==> src/rtl/disp_sched_pkg.sv <==
// Shared types and constants for the display scheduler.
package disp_sched_pkg;

  localparam int DISP_W = 8;

  typedef enum logic [1:0] {
    ST_IDLE   = 2'd0,
    ST_ENTRY  = 2'd1,
    ST_RESULT = 2'd2,
    ST_ERROR  = 2'd3
  } state_e;

  // Encodings for the src output telling the board which source is shown.
  localparam logic [1:0] SRC_NONE   = 2'd0;
  localparam logic [1:0] SRC_ENTRY  = 2'd1;
  localparam logic [1:0] SRC_RESULT = 2'd2;
  localparam logic [1:0] SRC_ERR    = 2'd3;

  // State to fall back to once an error notice has been shown long enough.
  function automatic state_e return_target(input logic have_res,
                                           input logic entry_valid);
    if (have_res) begin
      return ST_RESULT;
    end else if (entry_valid) begin
      return ST_ENTRY;
    end
    return ST_IDLE;
  endfunction

endpackage

==> src/rtl/disp_hold_timer.sv <==
// Loadable down-counter. A load sets it to PERIOD-1; while running it counts
// down and pulses o_expired for one cycle on reaching zero, then reloads,
// so with run held high it expires every PERIOD cycles.
module disp_hold_timer #(
  parameter int unsigned PERIOD = 2
) (
  input  logic clk,
  input  logic rst_n,
  input  logic i_load,
  input  logic i_run,
  output logic o_expired
);

  localparam int unsigned CNT_W = $clog2(PERIOD + 1);
  localparam logic [CNT_W-1:0] RELOAD = CNT_W'(PERIOD - 1);

  logic [CNT_W-1:0] r_cnt;

  // A load in the same cycle takes precedence and suppresses the pulse.
  assign o_expired = i_run && !i_load && (r_cnt == '0);

  // Count register: load, count down, and auto-reload on expiry.
  always_ff @(posedge clk or negedge rst_n) begin
    // NOTE: non-blocking assignments for all state, so every register samples
    // pre-edge values regardless of statement or block ordering.
    if (!rst_n) begin
      r_cnt <= '0;
    end else if (i_load) begin
      r_cnt <= RELOAD;
    end else if (i_run) begin
      if (r_cnt == '0) begin
        r_cnt <= RELOAD;
      end else begin
        r_cnt <= r_cnt - CNT_W'(1);
      end
    end
  end

endmodule

==> src/rtl/disp_scheduler.sv <==
// Arbitrates entry, result and error sources onto the single decimal display.
// Error > result strobe > entry edge > timer expiry. All outputs are
// registered from the next state, so they change one cycle after an event.
module disp_scheduler
  import disp_sched_pkg::*;
#(
  parameter int unsigned HOLD_CYCLES  = 50_000_000,
  parameter int unsigned BLINK_CYCLES = 12_500_000
) (
  input  logic              clk,
  input  logic              rst_n,
  input  logic [DISP_W-1:0] entry_value,
  input  logic              entry_valid,
  input  logic [DISP_W-1:0] result_value,
  input  logic              result_strobe,
  input  logic              result_non_signed,
  input  logic              overflow,
  input  logic              err_strobe,
  input  logic              mode_toggle,
  output logic [DISP_W-1:0] value,
  output logic              non_signed,
  output logic              enable,
  output logic              err_show,
  output logic [1:0]        src
);

  state_e            r_state, w_state_nxt;
  state_e            r_target, w_target_nxt;
  logic [DISP_W-1:0] r_res, w_res_nxt;
  logic              r_ovf, w_ovf_nxt;
  logic              r_view_ns, w_view_ns_nxt;
  logic              r_have_res, w_have_res_nxt;
  logic              r_phase, w_phase_nxt;
  logic              r_entry_d;
  logic              w_entry_rise;
  logic              w_hold_expired;
  logic              w_blink_expired;
  logic              w_blink_restart;
  logic [DISP_W-1:0] w_value_nxt;
  logic              w_ns_nxt, w_en_nxt, w_err_nxt;
  logic [1:0]        w_src_nxt;

  assign w_entry_rise = entry_valid && !r_entry_d;

  // Blink phase restarts on every entry into RESULT and on every new result.
  assign w_blink_restart = (w_state_nxt == ST_RESULT) &&
                           ((r_state != ST_RESULT) || result_strobe);

  disp_hold_timer #(.PERIOD(HOLD_CYCLES)) u_hold_timer (
    .clk       (clk),
    .rst_n     (rst_n),
    .i_load    (err_strobe),
    .i_run     (r_state == ST_ERROR),
    .o_expired (w_hold_expired)
  );

  disp_hold_timer #(.PERIOD(BLINK_CYCLES)) u_blink_timer (
    .clk       (clk),
    .rst_n     (rst_n),
    .i_load    (w_blink_restart),
    .i_run     ((r_state == ST_RESULT) && r_ovf),
    .o_expired (w_blink_expired)
  );

  // Result latch and view toggle; a toggle coinciding with a new result is dropped.
  always_comb begin
    // NOTE: every variable gets a default first so no path leaves it
    // unassigned, which would otherwise infer a latch.
    w_res_nxt      = r_res;
    w_ovf_nxt      = r_ovf;
    w_view_ns_nxt  = r_view_ns;
    w_have_res_nxt = r_have_res;
    if (result_strobe) begin
      w_res_nxt      = result_value;
      w_ovf_nxt      = overflow;
      w_view_ns_nxt  = result_non_signed;
      w_have_res_nxt = 1'b1;
    end else if ((r_state == ST_RESULT) && mode_toggle) begin
      w_view_ns_nxt = !r_view_ns;
    end
  end

  // Next state and error return target, in priority order.
  always_comb begin
    w_state_nxt  = r_state;
    w_target_nxt = r_target;
    if (err_strobe) begin
      w_state_nxt = ST_ERROR;
      // A retrigger keeps the target unless a result arrives alongside it.
      if ((r_state != ST_ERROR) || result_strobe) begin
        w_target_nxt = return_target(r_have_res || result_strobe, entry_valid);
      end
    end else if (result_strobe) begin
      if (r_state == ST_ERROR) begin
        w_target_nxt = ST_RESULT;
      end else begin
        w_state_nxt = ST_RESULT;
      end
    end else begin
      unique case (r_state)
        ST_IDLE:   if (entry_valid) w_state_nxt = ST_ENTRY;
        ST_ENTRY:  if (!entry_valid) w_state_nxt = r_have_res ? ST_RESULT : ST_IDLE;
        ST_RESULT: if (w_entry_rise) w_state_nxt = ST_ENTRY;
        ST_ERROR:  if (w_hold_expired) w_state_nxt = r_target;
        default:   w_state_nxt = ST_IDLE;
      endcase
    end
  end

  // Blink phase: forced on at restart, toggled on each half-period expiry.
  always_comb begin
    w_phase_nxt = r_phase;
    if (w_blink_restart) begin
      w_phase_nxt = 1'b1;
    end else if (w_blink_expired) begin
      w_phase_nxt = !r_phase;
    end
  end

  // Output values for the state being entered; ERROR holds value and view.
  always_comb begin
    w_value_nxt = value;
    w_ns_nxt    = non_signed;
    w_en_nxt    = 1'b0;
    w_err_nxt   = 1'b0;
    w_src_nxt   = SRC_NONE;
    unique case (w_state_nxt)
      ST_IDLE: begin
        w_value_nxt = '0;
        w_ns_nxt    = 1'b0;
      end
      ST_ENTRY: begin
        w_value_nxt = entry_value;
        w_ns_nxt    = 1'b0;
        w_en_nxt    = 1'b1;
        w_src_nxt   = SRC_ENTRY;
      end
      ST_RESULT: begin
        w_value_nxt = w_res_nxt;
        w_ns_nxt    = w_view_ns_nxt;
        w_en_nxt    = w_ovf_nxt ? w_phase_nxt : 1'b1;
        w_src_nxt   = SRC_RESULT;
      end
      ST_ERROR: begin
        w_en_nxt  = 1'b1;
        w_err_nxt = 1'b1;
        w_src_nxt = SRC_ERR;
      end
      default: begin
        w_src_nxt = SRC_NONE;
      end
    endcase
  end

  // State register.
  always_ff @(posedge clk or negedge rst_n) begin
    if (!rst_n) begin
      r_state  <= ST_IDLE;
      r_target <= ST_IDLE;
    end else begin
      r_state  <= w_state_nxt;
      r_target <= w_target_nxt;
    end
  end

  // Latches, blink phase and entry edge history.
  always_ff @(posedge clk or negedge rst_n) begin
    if (!rst_n) begin
      r_res      <= '0;
      r_ovf      <= 1'b0;
      r_view_ns  <= 1'b0;
      r_have_res <= 1'b0;
      r_phase    <= 1'b0;
      r_entry_d  <= 1'b0;
    end else begin
      r_res      <= w_res_nxt;
      r_ovf      <= w_ovf_nxt;
      r_view_ns  <= w_view_ns_nxt;
      r_have_res <= w_have_res_nxt;
      r_phase    <= w_phase_nxt;
      r_entry_d  <= entry_valid;
    end
  end

  // Registered display outputs.
  always_ff @(posedge clk or negedge rst_n) begin
    if (!rst_n) begin
      value      <= '0;
      non_signed <= 1'b0;
      enable     <= 1'b0;
      err_show   <= 1'b0;
      src        <= SRC_NONE;
    end else begin
      value      <= w_value_nxt;
      non_signed <= w_ns_nxt;
      enable     <= w_en_nxt;
      err_show   <= w_err_nxt;
      src        <= w_src_nxt;
    end
  end

endmodule

==> config.mk <==
export PLATFORM = asap7
export DESIGN_NAME = disp_scheduler
export DESIGN_NICKNAME = d
export VERILOG_FILES = /design/src/rtl/disp_sched_pkg.sv /design/src/rtl/disp_hold_timer.sv /design/src/rtl/disp_scheduler.sv
export SDC_FILE = /design/constraint.sdc
export NUM_CORES = 1
export LEC_CHECK = 0
export BUFFER_PORTS_ARGS = -buffer_cell BUFx2_ASAP7_75t_R
export CAP_MARGIN = 10
export CORE_MARGIN = 1.5
export CORE_UTILIZATION = 30
export CORNER = TC
export DETAILED_ROUTE_END_ITERATION = 8
export GPL_ROUTABILITY_DRIVEN = 0
export GPL_TIMING_DRIVEN = 0
export SLEW_MARGIN = 30
export SYNTH_ARGS = -nofsm -noshare
export SYNTH_HDL_FRONTEND = slang
export SYNTH_SLANG_ARGS = --single-unit
==> constraint.sdc <==
# times in ps, capacitances in fF
create_clock -name clk -period 266 [get_ports clk]
set_input_delay 53.2 -clock clk [delete_from_list [all_inputs] [get_ports clk]]
set_output_delay 53.2 -clock clk [all_outputs]
set_load 0.5 [all_outputs]
==> asap7_excerpts/config.mk <==
# Excerpt of asap7/config.mk
# The design's config.mk overrides what is set with ?=.
export DONT_USE_CELLS          = *x1p*_ASAP7* *xp*_ASAP7*
export DONT_USE_CELLS          += SDF* ICG*
export IO_PLACER_H             ?= M4
export IO_PLACER_V             ?= M5
export MIN_ROUTING_LAYER       ?= M2
export MIN_CLK_ROUTING_LAYER   ?= M4
export MAX_ROUTING_LAYER       ?= M7
==> asap7_excerpts/tech.lef <==
# Excerpt of asap7/lef/asap7_tech_1x_201209.lef
LAYER M1
  TYPE ROUTING ;
  DIRECTION VERTICAL ;
  PITCH 0.036 ;
  WIDTH 0.018 ;
END M1
LAYER M2
  TYPE ROUTING ;
  DIRECTION HORIZONTAL ;
  WIDTH 0.018 ;
  PITCH 0.045 0.036 ;
END M2
LAYER M3
  TYPE ROUTING ;
  DIRECTION VERTICAL ;
  PITCH 0.036 ;
  WIDTH 0.018 ;
END M3
LAYER M4
  TYPE ROUTING ;
  DIRECTION HORIZONTAL ;
  PITCH 0.048 ;
  WIDTH 0.024 ;
END M4
LAYER M5
  TYPE ROUTING ;
  DIRECTION VERTICAL ;
  PITCH 0.048 ;
  WIDTH 0.024 ;
END M5
LAYER M6
  TYPE ROUTING ;
  DIRECTION HORIZONTAL ;
  PITCH 0.064 ;
  WIDTH 0.032 ;
END M6
LAYER M7
  TYPE ROUTING ;
  DIRECTION VERTICAL ;
  PITCH 0.064 ;
  WIDTH 0.032 ;
  TYPE ROUTING ;
  DIRECTION VERTICAL ;
END M7
# Excerpt of asap7/lef/asap7sc7p5t_28_R_1x_220121a.lef
SITE asap7sc7p5t
  CLASS CORE ;
  SIZE 0.054 BY 0.270 ;
END asap7sc7p5t
==> asap7_excerpts/setRC.tcl <==
# Excerpt of asap7/setRC.tcl
# kohm/um and fF/um, for estimates until the routed wires are extracted.
set_layer_rc -layer M2 -resistance 4.62311E-02 -capacitance 1.84542E-01
set_layer_rc -layer M3 -resistance 3.63251E-02 -capacitance 1.53955E-01
set_layer_rc -layer M4 -resistance 2.03083E-02 -capacitance 1.89434E-01
set_layer_rc -layer M5 -resistance 1.93005E-02 -capacitance 1.71593E-01
set_layer_rc -layer M6 -resistance 1.18619E-02 -capacitance 1.76146E-01
set_layer_rc -layer M7 -resistance 1.25311E-02 -capacitance 1.47030E-01
set_wire_rc -signal -resistance 3.23151E-02 -capacitance 1.73323E-01
set_wire_rc -clock -resistance 5.13971E-02 -capacitance 1.44549E-01
==> asap7_excerpts/cells.lib <==
/* Parts of the Liberty data used for synthesis and timing (excerpt, values as in the source). It
   holds, for a selection of cell families, the type with the most instances after synthesis of run
   1. Some cells of the worst setup path after synthesis of run 1 are included. Some of that path's
   arcs have their delay table, with only the index points near the path's slews and loads. Where
   several tables fit an arc's edges, the slowest sets its delay; tables that set no delay on this
   path are left out. The other tables are samples, cut to their first index points. All files have
   the units and conditions of the first. Everything else is left out. */
/* asap7/lib/NLDM/asap7sc7p5t_SEQ_RVT_TT_nldm_220123.lib */
library (asap7sc7p5t_SEQ_RVT_TT_nldm_220123) {
  delay_model : table_lookup;
  capacitive_load_unit (1,ff);
  leakage_power_unit : "1pW";
  time_unit : "1ps";
  voltage_unit : "1V";
  nom_temperature : 25;
  nom_voltage : 0.7;
  operating_conditions (PVT_0P7V_25C) {
    process : 1;
    temperature : 25;
    voltage : 0.7;
  }
  lu_table_template (delay_template_7x7) {
    variable_1 : input_net_transition;
    variable_2 : total_output_net_capacitance;
  }
  power_lut_template (passive_power_template_7x1) {
    variable_1 : input_transition_time;
  }
  cell (DFFASRHQNx1_ASAP7_75t_R) {
    area : 0.37908;
    leakage_power () {
      value : 288.555;
    }
    pin (QN) {
      direction : output;
      function : "IQN";
      timing () {
        related_pin : "CLK";
        timing_sense : non_unate;
        timing_type : rising_edge;
        cell_rise (delay_template_7x7) {
          index_1 ("5, 10");
          index_2 ("2.88, 5.76");
          values ( \
            "65.0016, 79.1087", \
            "66.7304, 80.8384" \
          );
        }
      }
    }
    pin (CLK) {
      direction : input;
      capacitance : 0.462899;
      internal_power () {
        when : "(!D * !RESETN * !SETN * !QN)";
        rise_power (passive_power_template_7x1) {
          index_1 ("5, 10, 20");
          values ( \
            "0.267014, 0.264108, 0.259228" \
          );
        }
      }
    }
    pin (D) {
      direction : input;
      capacitance : 0.561679;
    }
    pin (RESETN) {
      direction : input;
      capacitance : 0.73979;
    }
    pin (SETN) {
      direction : input;
      capacitance : 1.07945;
    }
    ff (IQN,IQNN) {
      clear : "!SETN";
      clocked_on : "CLK";
      next_state : "!D";
      preset : "!RESETN";
    }
  }
}
/* asap7/lib/NLDM/asap7sc7p5t_SIMPLE_RVT_TT_nldm_211120.lib.gz */
library (asap7sc7p5t_SIMPLE_RVT_TT_nldm_211120) {
  lu_table_template (delay_template_7x7_x1) {
    variable_1 : input_net_transition;
    variable_2 : total_output_net_capacitance;
  }
  power_lut_template (power_template_7x7_x1) {
    variable_1 : input_transition_time;
    variable_2 : total_output_net_capacitance;
  }
  cell (AND3x1_ASAP7_75t_R) {
    area : 0.08748;
    leakage_power () {
      value : 100.76;
    }
    pin (Y) {
      direction : output;
      function : "(A * B * C)";
    }
    pin (A) {
      direction : input;
      capacitance : 0.589755;
    }
    pin (B) {
      direction : input;
      capacitance : 0.553015;
    }
    pin (C) {
      direction : input;
      capacitance : 0.55229;
    }
  }
  cell (AND5x2_ASAP7_75t_R) {
    area : 0.2916;
    pin (Y) {
      direction : output;
      function : "(A * B * C * D * E)";
      timing () {
        related_pin : "C";
        timing_sense : positive_unate;
        timing_type : combinational;
        cell_rise (delay_template_7x7_x1) {
          index_1 ("40, 80");
          index_2 ("5.76, 11.52");
          values ( \
            "55.0268, 68.1517", \
            "61.122, 74.5395" \
          );
        }
      }
    }
    pin (A) {
      direction : input;
      capacitance : 0.997415;
    }
    pin (B) {
      direction : input;
      capacitance : 0.948971;
    }
    pin (C) {
      direction : input;
      capacitance : 0.977818;
    }
    pin (D) {
      direction : input;
      capacitance : 0.947618;
    }
    pin (E) {
      direction : input;
      capacitance : 0.934934;
    }
  }
  cell (NAND2x1_ASAP7_75t_R) {
    area : 0.08748;
    leakage_power () {
      value : 91.2355;
    }
    pin (Y) {
      direction : output;
      function : "(!A) + (!B)";
      internal_power () {
        related_pin : "B";
        rise_power (power_template_7x7_x1) {
          index_1 ("5, 10");
          index_2 ("0.72, 1.44");
          values ( \
            "0.193895, 0.201608", \
            "0.186267, 0.19231" \
          );
        }
      }
    }
    pin (A) {
      direction : input;
      capacitance : 0.990183;
    }
    pin (B) {
      direction : input;
      capacitance : 0.990331;
    }
  }
  cell (OR4x1_ASAP7_75t_R) {
    area : 0.10206;
    pin (Y) {
      direction : output;
      function : "(A) + (B) + (C) + (D)";
      timing () {
        related_pin : "D";
        timing_sense : positive_unate;
        timing_type : combinational;
        cell_fall (delay_template_7x7_x1) {
          index_1 ("5, 10, 20");
          index_2 ("0.72, 1.44");
          values ( \
            "36.674, 40.7448", \
            "37.6846, 41.7428", \
            "39.549, 43.6281" \
          );
        }
      }
    }
    pin (A) {
      direction : input;
      capacitance : 0.596175;
    }
    pin (B) {
      direction : input;
      capacitance : 0.551855;
    }
    pin (C) {
      direction : input;
      capacitance : 0.547777;
    }
    pin (D) {
      direction : input;
      capacitance : 0.567232;
    }
  }
  cell (XNOR2x2_ASAP7_75t_R) {
    area : 0.16038;
    pin (Y) {
      direction : output;
      function : "(A * B) + (!A * !B)";
      timing () {
        related_pin : "B";
        timing_sense : negative_unate;
        timing_type : combinational;
        when : "!A";
        cell_fall (delay_template_7x7_x1) {
          index_1 ("10, 20, 40");
          index_2 ("1.44, 2.88, 5.76");
          values ( \
            "35.6131, 39.2336, 45.1802", \
            "38.2382, 41.883, 47.8217", \
            "42.1618, 45.8018, 51.7357" \
          );
        }
      }
    }
    pin (A) {
      direction : input;
      capacitance : 0.972655;
    }
    pin (B) {
      direction : input;
      capacitance : 0.940348;
    }
  }
  cell (XOR2x2_ASAP7_75t_R) {
    area : 0.16038;
    leakage_power () {
      value : 239.295;
    }
    pin (Y) {
      direction : output;
      function : "(A * !B) + (!A * B)";
    }
    pin (A) {
      direction : input;
      capacitance : 0.920837;
    }
    pin (B) {
      direction : input;
      capacitance : 0.972031;
    }
  }
}
# Word level (Yosys, flattened, before mapping)
# Cells that the tools add are included.
# W data, S select, Z words.
[op_classes]
add_sub_neg = 2
reduce_logical = 28
eq_ne = 9
muxes = 38
[ops]
columns = ["op", "n"]
rows = [
  ["$mux W26", 3],
  ["$mux W24", 3],
  ["$mux W2", 15],
  ["$logic_not A26 Y1", 1],
  ["$sub A26 B1 Y26 const B", 1],
  ["$logic_not A24 Y1", 1],
  ["$pmux W8 S3", 1],
  ["$sub A24 B1 Y24 const B", 1],
  ["$mux W1", 11],
  ["$eq A2 B2 Y1 const B", 4],
  ["$logic_and A1 B1 Y1", 8],
  ["$mux W8", 1],
  ["$pmux W2 S4", 1],
  ["$reduce_bool A2 Y1", 4],
  ["$pmux W2 S3", 1],
  ["$logic_not A1 Y1", 5],
  ["$eq A2 B1 Y1 const B", 2],
  ["$logic_not A2 Y1", 2],
  ["$ne A2 B2 Y1 const B", 2],
  ["$pmux W1 S2", 2],
  ["$reduce_or A2 Y1", 2],
  ["$logic_or A1 B1 Y1", 3],
  ["$reduce_and A3 Y1", 1],
  ["$reduce_bool A3 Y1", 1],
  ["$ne A2 B1 Y1 const B", 1],
]
[word_totals]
word_cells = 92
inputBits = 24
register_bits = 80
output_inout_bits = 13

# Logic depth before layout (Yosys ltp)
# Gate-level depths: netlist of run 1.
[depth]
ltp_word = 16
depth_mapped = 9
mapped_depth_nobuf = 7

# Modules after synthesis
# Synthesis of run 1 repeated with hierarchy kept, for this count alone.
[hier_totals]
hier_cells = 460
area_unflattened_um2 = 68.832
[by_module_without_submodules]
columns = ["mod", "n_inst", "area_each_um2", "seq_area_each_um2", "cells_per_inst"]
rows = [
  ["disp_scheduler", 1, 23.488, 10.614, 162],
  ["disp_hold_timer (u_hold_timer)", 1, 23.284, 9.856, 156],
  ["disp_hold_timer (u_blink_timer)", 1, 22.060, 9.098, 142],
]

# Worst setup path after synthesis of run 1
# OpenSTA, ideal clock, no wires.
[synth_timing]
path_type = "reg-to-reg"
from = "register u_blink_timer.r_cnt[0]"
to = "register enable"
synth_period_minus_slack_ps = 306.9
setup_ps = 8.5
stages_incl_launch_ff = 7
required_time_ps = 257.5
n_path_buf = 0
t_arrival_ps = 298.4
slack_ps = -40.9
path_cell_list = "DFFASRHQNx1 -> AND5x1 -> AND5x2 -> AND3x1 -> XNOR2x2 -> OR4x1 -> AO21x1"
[synth_via]
elab_chain_cells = 6
[synth_lines]
columns = ["element", "line_no", "rtl"]
rows = [
  ["start, declared", "disp_hold_timer.sv:17", "logic [CNT_W-1:0] r_cnt;"],
  ["start signal, assigned", "disp_hold_timer.sv:34", "r_cnt <= r_cnt - CNT_W'(1);"],
  ["$logic_not A24 Y1", "disp_hold_timer.sv:20", "assign o_expired = i_run && !i_load && (r_cnt == '0);"],
  ["$logic_and A1 B1 Y1", "disp_hold_timer.sv:20", ""],
  ["$mux W1", "disp_scheduler.sv:115", "end else if (w_blink_expired) begin"],
  ["$mux W1", "disp_scheduler.sv:113", "if (w_blink_restart) begin"],
  ["$mux W1", "disp_scheduler.sv:141", "w_en_nxt = w_ovf_nxt ? w_phase_nxt : 1'b1;"],
  ["$pmux W1 S2", "disp_scheduler.sv:127", "unique case (w_state_nxt)"],
  ["named net w_en_nxt", "disp_scheduler.sv:40", "logic w_ns_nxt, w_en_nxt, w_err_nxt;"],
  ["end signal, assigned", "disp_scheduler.sv:196", "enable <= w_en_nxt;"],
  ["end, declared", "disp_scheduler.sv:22", "output logic enable,"],
]
# The timed path passes the listed nets, and every way through them passes these cells.
# A chain may end at the register's enable or synchronous reset.

# Worst setup path in the final report of run 1
[layout_timing]
from = "register u_hold_timer.r_cnt[0]"
to = "register u_blink_timer.r_cnt[4]"
[layout_via]
elab_chain_cells = 9
elab_cells_between_ends = 10
cone_classes = "eq/ne (1); mux (5); reduce/logical (4)"
[layout_lines]
columns = ["element", "line_no", "rtl"]
rows = [
  ["start, declared", "disp_hold_timer.sv:17", ""],
  ["start signal, assigned", "disp_hold_timer.sv:34", ""],
  ["$logic_not A26 Y1 (*)", "disp_hold_timer.sv:20", ""],
  ["$logic_and A1 B1 Y1 (*)", "disp_hold_timer.sv:20", ""],
  ["$mux W2 (*)", "disp_scheduler.sv:104", "ST_ERROR: if (w_hold_expired) w_state_nxt = r_target;"],
  ["$pmux W2 S4 (*)", "disp_scheduler.sv:100", "unique case (r_state)"],
  ["$mux W2 (*)", "disp_scheduler.sv:93", "end else if (result_strobe) begin"],
  ["$mux W2 (*)", "disp_scheduler.sv:87", "if (err_strobe) begin"],
  ["$eq A2 B2 Y1 (*)", "disp_scheduler.sv:46", "assign w_blink_restart = (w_state_nxt == ST_RESULT) &&"],
  ["$logic_and A1 B1 Y1 (*)", "disp_scheduler.sv:46", ""],
  ["$mux W24 or $reduce_bool A2 Y1 (tied branches)", "--", ""],
]
# Every way passes the cells marked *; elsewhere a longest branch is shown, timed or not.

# Use of the excerpt's cells after synthesis of run 1
[synth_cell_usage]
columns = ["cell", "n", "total_area_um2"]
rows = [
  ["DFFASRHQNx1", 78, 29.568],
  ["NAND2x1", 46, 4.024],
  ["AND3x1", 41, 3.587],
  ["XOR2x2", 20, 3.208],
  ["XNOR2x2", 17, 2.726],
  ["AND5x2", 3, 0.875],
  ["OR4x1", 2, 0.204],
  ["other types (30)", 176, 17.088],
  ["all cells", 383, 61.280],
]

# Cell delays on the worst setup path before layout of run 1
# OpenSTA, ideal clock, no wires.
[synth_launch]
path_type = "reg-to-reg"
launch_clk_at_ps = 0.0
[synth_arcs]
columns = ["cell", "pins", "edge_in_out", "in_slew_ps", "output_load_fF", "cell_delay_ps", "out_arrival_ps"]
rows = [
  ["DFFASRHQNx1", "CLK -> QN", "rise -> rise", 0.0, 4.23, 69.9, 69.9],
  ["AND5x1", "A -> Y", "rise -> rise", 50.5, 3.45, 56.5, 126.4],
  ["AND5x2", "C -> Y", "rise -> rise", 40.1, 3.43, 49.7, 176.1],
  ["AND3x1", "A -> Y", "rise -> rise", 25.7, 0.94, 28.6, 204.7],
  ["XNOR2x2", "B -> Y", "rise -> fall", 15.2, 1.07, 36.0, 240.8],
  ["OR4x1", "D -> Y", "fall -> fall", 10.8, 0.57, 37.0, 277.7],
  ["AO21x1", "A2 -> Y", "fall -> fall", 13.3, 0.56, 20.6, 298.4],
]
[synth_path_end]
t_arrival_ps = 298.4
required_time_ps = 257.5
slack_ps = -40.9

==> impl_metrics.json, run 1 <==
{
  "status": "complete, but fails checks",
  "violations": "negative setup slack",
  "core_area_um2": 200.2,
  "dp_hpwl_um": 801.2,
  "setup_ws_ps": -31.62,
  "reg2reg_to": "u_blink_timer.r_cnt[4]$_DFFE_PN0P_",
  "maxSlewViolCount": 0,
  "vias_per_cell": 6.128,
  "seq_area_frac_synth_pct": 48.25,
  "cp_slowest_cell": "DFFASRHQNx1",
  "drc_errors": 0,
  "die_area_um2": 299.0,
  "gr-total-overflow": 0,
  "ys_async_sr_fraction_pct": 100.0,
  "io_buffer_count": 35,
  "min_path_type": "primary input to asynchronous set/reset pin",
  "finalHoldViolCount": 0,
  "power.internal_w": 0.0003648,
  "p_leak_nw": 79.46,
  "grt_use_total_pct": 4.947,
  "path_max_fanout": 7,
  "tightest_slew_ps": 76.81,
  "cts_buffer_depth": 2,
  "synth_area_per_cell_um2": 0.1600,
  "finalCoreUtilization_pct": 40.57,
  "ys.flop_type": "DFFASRHQNx1",
  "fmax_mhz": 3360,
  "synth-simple-area-share_pct": 26.39,
  "syn_area_um2": 61.28,
  "die_y_um": 17.29,
  "syn_to_final_growth_pct": 32.52,
  "synth_comb_area_leader": "simple AND/OR/NAND/NOR gates",
  "synth.top_cell.area_share_pct": 48.25,
  "p_seq_share_pct": 49.3,
  "period_needed_ps": 297.6,
  "grt_max_degree": 27,
  "startpoint": "u_hold_timer.r_cnt[0]$_DFFE_PN0P_",
  "total_power_w": 0.0005314,
  "yosysWarnings": 1,
  "p_per_area_nw_per_um2": 6544,
  "clkTransAtPathRegs_ps": 26,
  "first_global_vias": 4012,
  "vdd_ir_drop_max_v": 0.002649,
  "reg2reg_from": "u_hold_timer.r_cnt[0]$_DFFE_PN0P_",
  "reg2reg_slack_ps": -32,
  "htreeDepth": 3,
  "vias": 4222,
  "synthAdderAreaFrac_pct": 0,
  "first_pass_iters": 4,
  "totalWireLength_mm": 1.200,
  "min_period_over_period_pct": 111.9,
  "p_comb_share_pct": 9.5,
  "dp_cells": 602,
  "initial_utilization_pct": 30.62,
  "synth_compound_area_share_pct": 10.40,
  "yosys.area.top_type": "DFFASRHQNx1",
  "endpoint": "u_blink_timer.r_cnt[4]$_DFFE_PN0P_",
  "swShare_pct": 31.34,
  "die_w_um": 17.29,
  "synth_most_common_cell": "DFFASRHQNx1",
  "synth-xor-area-share_pct": 9.969,
  "nNetsFinal": 604,
  "worst_setup_path_start_kind": "flip-flop",
  "cap_violations": 0,
  "synth_top_cells_by_count": "DFFASRHQNx1 (78), NAND2x1 (46), AND3x1 (41), AND4x1 (21)",
  "synth_cells": 383,
  "clock-sinks": 78,
  "cts_buffers": 9,
  "finClkSkew_ps": 5.419,
  "drtIter0Drc": 120,
  "worstPathRequired_ps": 314,
  "synth_seq_cells": 78,
  "slew-limit-headroom_pct": 76.00,
  "grt_pass1_wl_mm": 1.931,
  "io_pins": 37,
  "cp_data_arrival_time_ps": 345,
  "antenna_cells": 0,
  "avgRoutedWirePerCell_um": 1.742,
  "crit_type": "flip-flop to flip-flop",
  "rsz0062_at_grt": "true",
  "crit_chain": "AND4x2 -> AND5x2 -> AO32x1 -> AND2x4 -> NAND3x2 -> BUFx6f -> NAND2x1",
  "reg2reg_depth": 7,
  "end_kind": "flip-flop",
  "layout-drive-gt1-share_pct": 44.62,
  "layoutNonFillerInstCount": 689,
  "clock_latency_ps": 67,
  "final_antenna_net_count": 0,
  "switchingPower_w": 0.0001665,
  "critPathMaxStageDelay_ps": 65,
  "cts-root-buf": "BUFx4",
  "row_count": 52,
  "p_clk_share_pct": 41.1,
  "synthDistinctLibCells": 37,
  "setup_viol": 47,
  "fin_setup_tns_ps": -1059,
  "cts_tree": "done",
  "synthTopCellsByArea": "DFFASRHQNx1 (48%), NAND2x1 (6.6%), AND3x1 (5.9%)"
}
## per-stage QoR
stage	area (um^2)	hold slack, ps	setup slack (ps)
CTS	79.59	1.667	-33.31
detailed placement	71.31	56.63	-53.96
floorplan	64.92	32.04	-34.31
global placement	70.51	55.40	-52.90
global route	81.21	0.5316	-40.24
finish	81.21	3.469	-31.62
## sequential cells by signal (all words and copies together), names as in the netlist, 2 cells and up
name                 count
u_hold_timer.r_cnt      26
u_blink_timer.r_cnt     24
r_res                    8
value                    8
r_state                  2
r_target                 2
## placed cells by master, fill, tap and decap left out, types with 6 or more instances in the layout
cell / Yosys / final
NAND2x1: 46 / 41
BUFx2: 4 / 40
INVx1: 17 / 17
TIEHIx1: 1 / 78
AND3x4: 0 / 6
AND2x2: 16 / 13
XOR2x2: 20 / 20
NOR2x1: 15 / 15
AND3x1: 41 / 35
OA21x2: 20 / 20
AND4x1: 21 / 18
DFFASRHQNx1: 78 / 78
AO21x1: 17 / 17
NAND2x2: 1 / 6
BUFx3: 3 / 59
BUFx4: 0 / 9
AOI21x1: 8 / 8
XNOR2x2: 17 / 17
BUFx6f: 6 / 20
AO21x2: 9 / 9
## how the worst min path moves through the flow
stage,start,endpoint
global route,rst_n,u_hold_timer.r_cnt[18]$_DFFE_PN0P_
finish,rst_n,u_hold_timer.r_cnt[18]$_DFFE_PN0P_
global placement,u_hold_timer.r_cnt[25]$_DFFE_PN0P_,u_hold_timer.r_cnt[25]$_DFFE_PN0P_
detailed placement,u_hold_timer.r_cnt[25]$_DFFE_PN0P_,u_hold_timer.r_cnt[25]$_DFFE_PN0P_
CTS,rst_n,u_hold_timer.r_cnt[18]$_DFFE_PN0P_
floorplan,rst_n,enable$_DFF_PN0_
## kinds of logic (layout without fill, tap and decap cells)
group                     Yosys count  after routing
and+or+nand+nor                   166            166
xor gates and xnor gates           38             38
buffers and inverters              38            163
DFF                                78             78
AOI/OAI and AO/OA                  62             62
other                               1             78
## power groups by stage
stage,Clock (W),Sequential [W],Combinational (W)
after detailed placement,0,0.000271,0.0000459
after floorplan,0,0.000271,0.0000266
after global placement,0,0.000272,0.0000417
final,0.000219,0.000262,0.0000507
after global routing,0.000236,0.000262,0.0000536
after CTS,0.000224,0.000262,0.0000497
## worst max-delay path, delay by kind of cell, from the launching register on
kind,cells,cell delay [ps]
simple gates,5,153
flops,1,65
buf+inv,1,29
compound gates,1,29
## per-layer routing
| metal | global-route usage (%) | wire, um | share of wire [%] | vias to the layer above |
|---|---|---|---|---|
| M3 | 9.897 | 601 | 50 | 175 |
| M2 | 11.07 | 480 | 40 | 2403 |
| M1 | - | - | - | 1615 |
| M6 | 0 | 0 | 0 | 0 |
| M4 | 1.803 | 88 | 7.3 | 29 |
| M5 | 1.352 | 29 | 2.4 | 0 |
| M7 | 0 | 0 | 0 | - |
## timing repair
action,4_1_cts,5_1_grt
endpoints found under the setup margin,52,47
hold buffers,2,1
pin swaps,23,22
setup buffers,54,15
hold endpoints to repair,18,1
gates cloned,3,1
gates resized for setup,40,13
## area by class of cell
type	count	area (um^2)
plain buffers	13	1.706
clock buffers	10	1.094
clock inverters	6	0.5540
fillers	962	118.9
inverters	21	1.035
multi-input cells	266	30.12
flip-flops and latches	78	29.57
well taps	104	3.033
tie cells	78	3.412
repair buffers	113	10.69
(Power assumes the default switching activity.)
==> inputs of run 2 (changes only) <==
--- a/config.mk
+++ b/config.mk
@@ -6,14 +6,16 @@
 export NUM_CORES = 1
 export LEC_CHECK = 0
 export BUFFER_PORTS_ARGS = -buffer_cell BUFx2_ASAP7_75t_R
-export CAP_MARGIN = 10
 export CORE_MARGIN = 1.5
 export CORE_UTILIZATION = 30
 export CORNER = TC
 export DETAILED_ROUTE_END_ITERATION = 8
 export GPL_ROUTABILITY_DRIVEN = 0
 export GPL_TIMING_DRIVEN = 0
+export REMOVE_ABC_BUFFERS = 1
 export SLEW_MARGIN = 30
 export SYNTH_ARGS = -nofsm -noshare
 export SYNTH_HDL_FRONTEND = slang
+export SYNTH_HIERARCHICAL = 1
+export SYNTH_MINIMUM_KEEP_SIZE = 0
 export SYNTH_SLANG_ARGS = --single-unit
==> impl_metrics.json, run 2 <==
{
  "cts-root-buf": "BUFx4",
  "dpl_cell_area_um2": 76.36,
  "synthDistinctLibCells": 39,
  "syn_to_final_growth_pct": 23.81,
  "die_w_um": 18.15,
  "p_leak_nw": 73.83,
  "cp_top_family": "simple AND/OR/NAND/NOR gates",
  "drc_errors": 0,
  "worstPathRequired_ps": 315,
  "core_area_um2": 224.5,
  "row_count": 55,
  "reg2reg_to": "u_blink_timer/r_cnt[15]$_DFFE_PN0P_",
  "rsz0062_at_grt": "true",
  "setup_ws_ps": -192.8,
  "critPathBufInv": 2,
  "violations": "negative setup slack",
  "io_buffer_count": 36,
  "cp_slowest_cell": "DFFASRHQNx1",
  "path_max_fanout": 5,
  "grt_max_degree": 31,
  "design_area_um2": 85.22,
  "grt_use_total_pct": 5.100,
  "ys_async_sr_fraction_pct": 100.0,
  "vdd_ir_drop_max_v": 0.003460,
  "io_pins": 37,
  "synth_area_per_cell_um2": 0.1496,
  "tightest_slew_ps": 145.8,
  "clock-sinks": 78,
  "final_cell_mix": "DFFASRHQNx1 (78), TIEHIx1 (78), NAND2x1 (40)",
  "grt_pass1_wl_mm": 2.214,
  "seq_area_frac_synth_pct": 42.96,
  "vias_per_cell": 6.721,
  "synth_seq_cells": 78,
  "largest_reg_flops": 26,
  "antenna_cells": 0,
  "ys.flop_type": "DFFASRHQNx1",
  "synth_cells": 460,
  "finClkSkew_ps": 4.988,
  "fill_cells": 1022,
  "slew-limit-headroom_pct": 54.43,
  "critPathMaxStageDelay_ps": 74,
  "total_power_w": 0.0007242,
  "reg_top3": "u_hold_timer/r_cnt: 26 flops, u_blink_timer/r_cnt: 24 flops",
  "htreeDepth": 3,
  "clkTransAtPathRegs_ps": 25,
  "p_per_area_nw_per_um2": 8499,
  "reg2reg_from": "u_hold_timer/r_cnt[14]$_DFFE_PN0P_",
  "worst_setup_path_start_kind": "flip-flop",
  "status": "complete, but fails checks",
  "setup_viol": 56,
  "layout-drive-gt1-share_pct": 41.87,
  "crit_type": "flip-flop to flip-flop",
  "synthTopCellsByArea": "DFFASRHQNx1 (43%), NAND2x1 (5.7%), AND2x2 (3.8%)",
  "synth.top_cell.area_share_pct": 42.96,
  "die_y_um": 18.15,
  "cts_buffer_depth": 2,
  "cap_violations": 0,
  "initial_utilization_pct": 30.66,
  "totalWireLength_mm": 1.377,
  "finalCoreUtilization_pct": 37.95,
  "first_pass_iters": 3,
  "synth_most_common_cell": "DFFASRHQNx1",
  "min_path_type": "primary input to asynchronous set/reset pin",
  "reg2reg_depth": 14,
  "avgRoutedWirePerCell_um": 1.884,
  "finalHoldViolCount": 0,
  "cp_data_arrival_time_ps": 507,
  "cts_buffers": 9,
  "syn_area_um2": 68.83,
  "period_needed_ps": 458.8,
  "vias": 4913,
  "min_period_over_period_pct": 172.5,
  "crit_chain": "AND4x2 -> AND4x2 -> AND4x1 -> NAND2x1 -> OA211x2 -> NOR2x2 -> INVx2 -> OA21x2 -> AND2x4 -> BUFx3 -> OA211x2 -> AND5x1 -> XNOR2x2 -> OR2x2",
  "dp_hpwl_um": 915.2,
  "maxSlewViolCount": 0,
  "die_area_um2": 329.3,
  "yosys.area.top_type": "DFFASRHQNx1",
  "cts_tree": "done",
  "reg2reg_slack_ps": -193,
  "drtIter0Drc": 160,
  "first_global_vias": 4450,
  "fmax_mhz": 2180,
  "nNetsFinal": 640,
  "end_kind": "flip-flop",
  "place_ws_ps": -391.3,
  "final_antenna_net_count": 0,
  "top_register": "u_hold_timer/r_cnt",
  "synth_top_cells_by_count": "DFFASRHQNx1 (78), NAND2x1 (45), INVx1 (33), AND2x2 (30), AND3x1 (30)",
  "clock_latency_ps": 65,
  "gr-total-overflow": 0,
  "fin_setup_tns_ps": -5316,
  "yosysWarnings": 34,
  "cp_num_cells": 14
}
run 2: layout make-up:
type	count	area, um^2	share of cell area (%)
Multi-Input combinational cell	321	36.28	42.57
Sequential cell	78	29.57	34.70
Timing Repair Buffer	88	8.763	10.28
Tie cell	78	3.412	4.003
Tap cell	110	3.208	3.764
Inverter	39	1.997	2.344
Clock buffer	13	1.604	1.882
Clock inverter	3	0.2770	0.3251
Timing Repair inverter	1	0.1166	0.1369
run 2: logic make-up after synthesis:
family / after synthesis / share of synthesized area, %
buf+inv: 59 / 5.994
flops: 78 / 42.96
compound gates: 94 / 15.65
simple gates: 198 / 28.64
other cells: 3 / 0.1906
xor+xnor: 28 / 6.566
run 2: worst reg2reg max path: cells and delay by family, from the launching register on:
family / cells / stage delay [ps]
AOI/OAI and AO/OA: 3 / 89
xor gates and xnor gates: 1 / 28
buffers and inverters: 2 / 34
DFF: 1 / 74
and+or+nand+nor: 8 / 218
run 2: stage by stage:
step	std cells	hold WS (ps)
global route	731	3.890
finish	731	5.801
detailed placement	663	59.98
floorplan	515	32.04
global placement	661	58.41
CTS	716	6.026
run 2: worst max path at each step:
stage	startpoint	end	slack [ps]
after CTS	u_hold_timer/r_cnt[11]$_DFFE_PN0P_	enable$_DFF_PN0_	-196
after global placement	u_hold_timer/r_cnt[11]$_DFFE_PN0P_	enable$_DFF_PN0_	-391
final	u_hold_timer/r_cnt[14]$_DFFE_PN0P_	u_blink_timer/r_cnt[15]$_DFFE_PN0P_	-193
after floorplan	u_hold_timer/r_cnt[11]$_DFFE_PN0P_	enable$_DFF_PN0_	-324
after detailed placement	u_hold_timer/r_cnt[11]$_DFFE_PN0P_	enable$_DFF_PN0_	-391
after global routing	u_hold_timer/r_cnt[11]$_DFFE_PN0P_	enable$_DFF_PN0_	-204
run 2: where the power goes:
group / switching (W) / internal (W) / leakage (nW) / total [W]
logic: 0.0000607 / 0.0000761 / 57.0 / 0.000137
clock network: 0.000126 / 0.000117 / 2.40 / 0.000243
registers: 0.0000235 / 0.000320 / 14.5 / 0.000344
run 2: routing by layer:
| metal | track usage, % | wire (um) |
|---|---|---|
| M2 | 12.38 | 567 |
| M3 | 9.768 | 660 |
| M4 | 0.9807 | 104 |
| M5 | 1.837 | 44 |
| M6 | 0 | 0 |
| M7 | 0 | 0 |
run 2: timing repair:
| action | 4_1_cts | 5_1_grt |
|---|---|---|
| endpoints found under the setup margin | 60 | 57 |
| setup buffers | 33 | 16 |
| hold buffers | 2 | 0 |
| resized for setup | 30 | 20 |
| gates cloned | 2 | 0 |
| endpoints found under the hold margin | 24 | 0 |
| pin swaps | 19 | 15 |
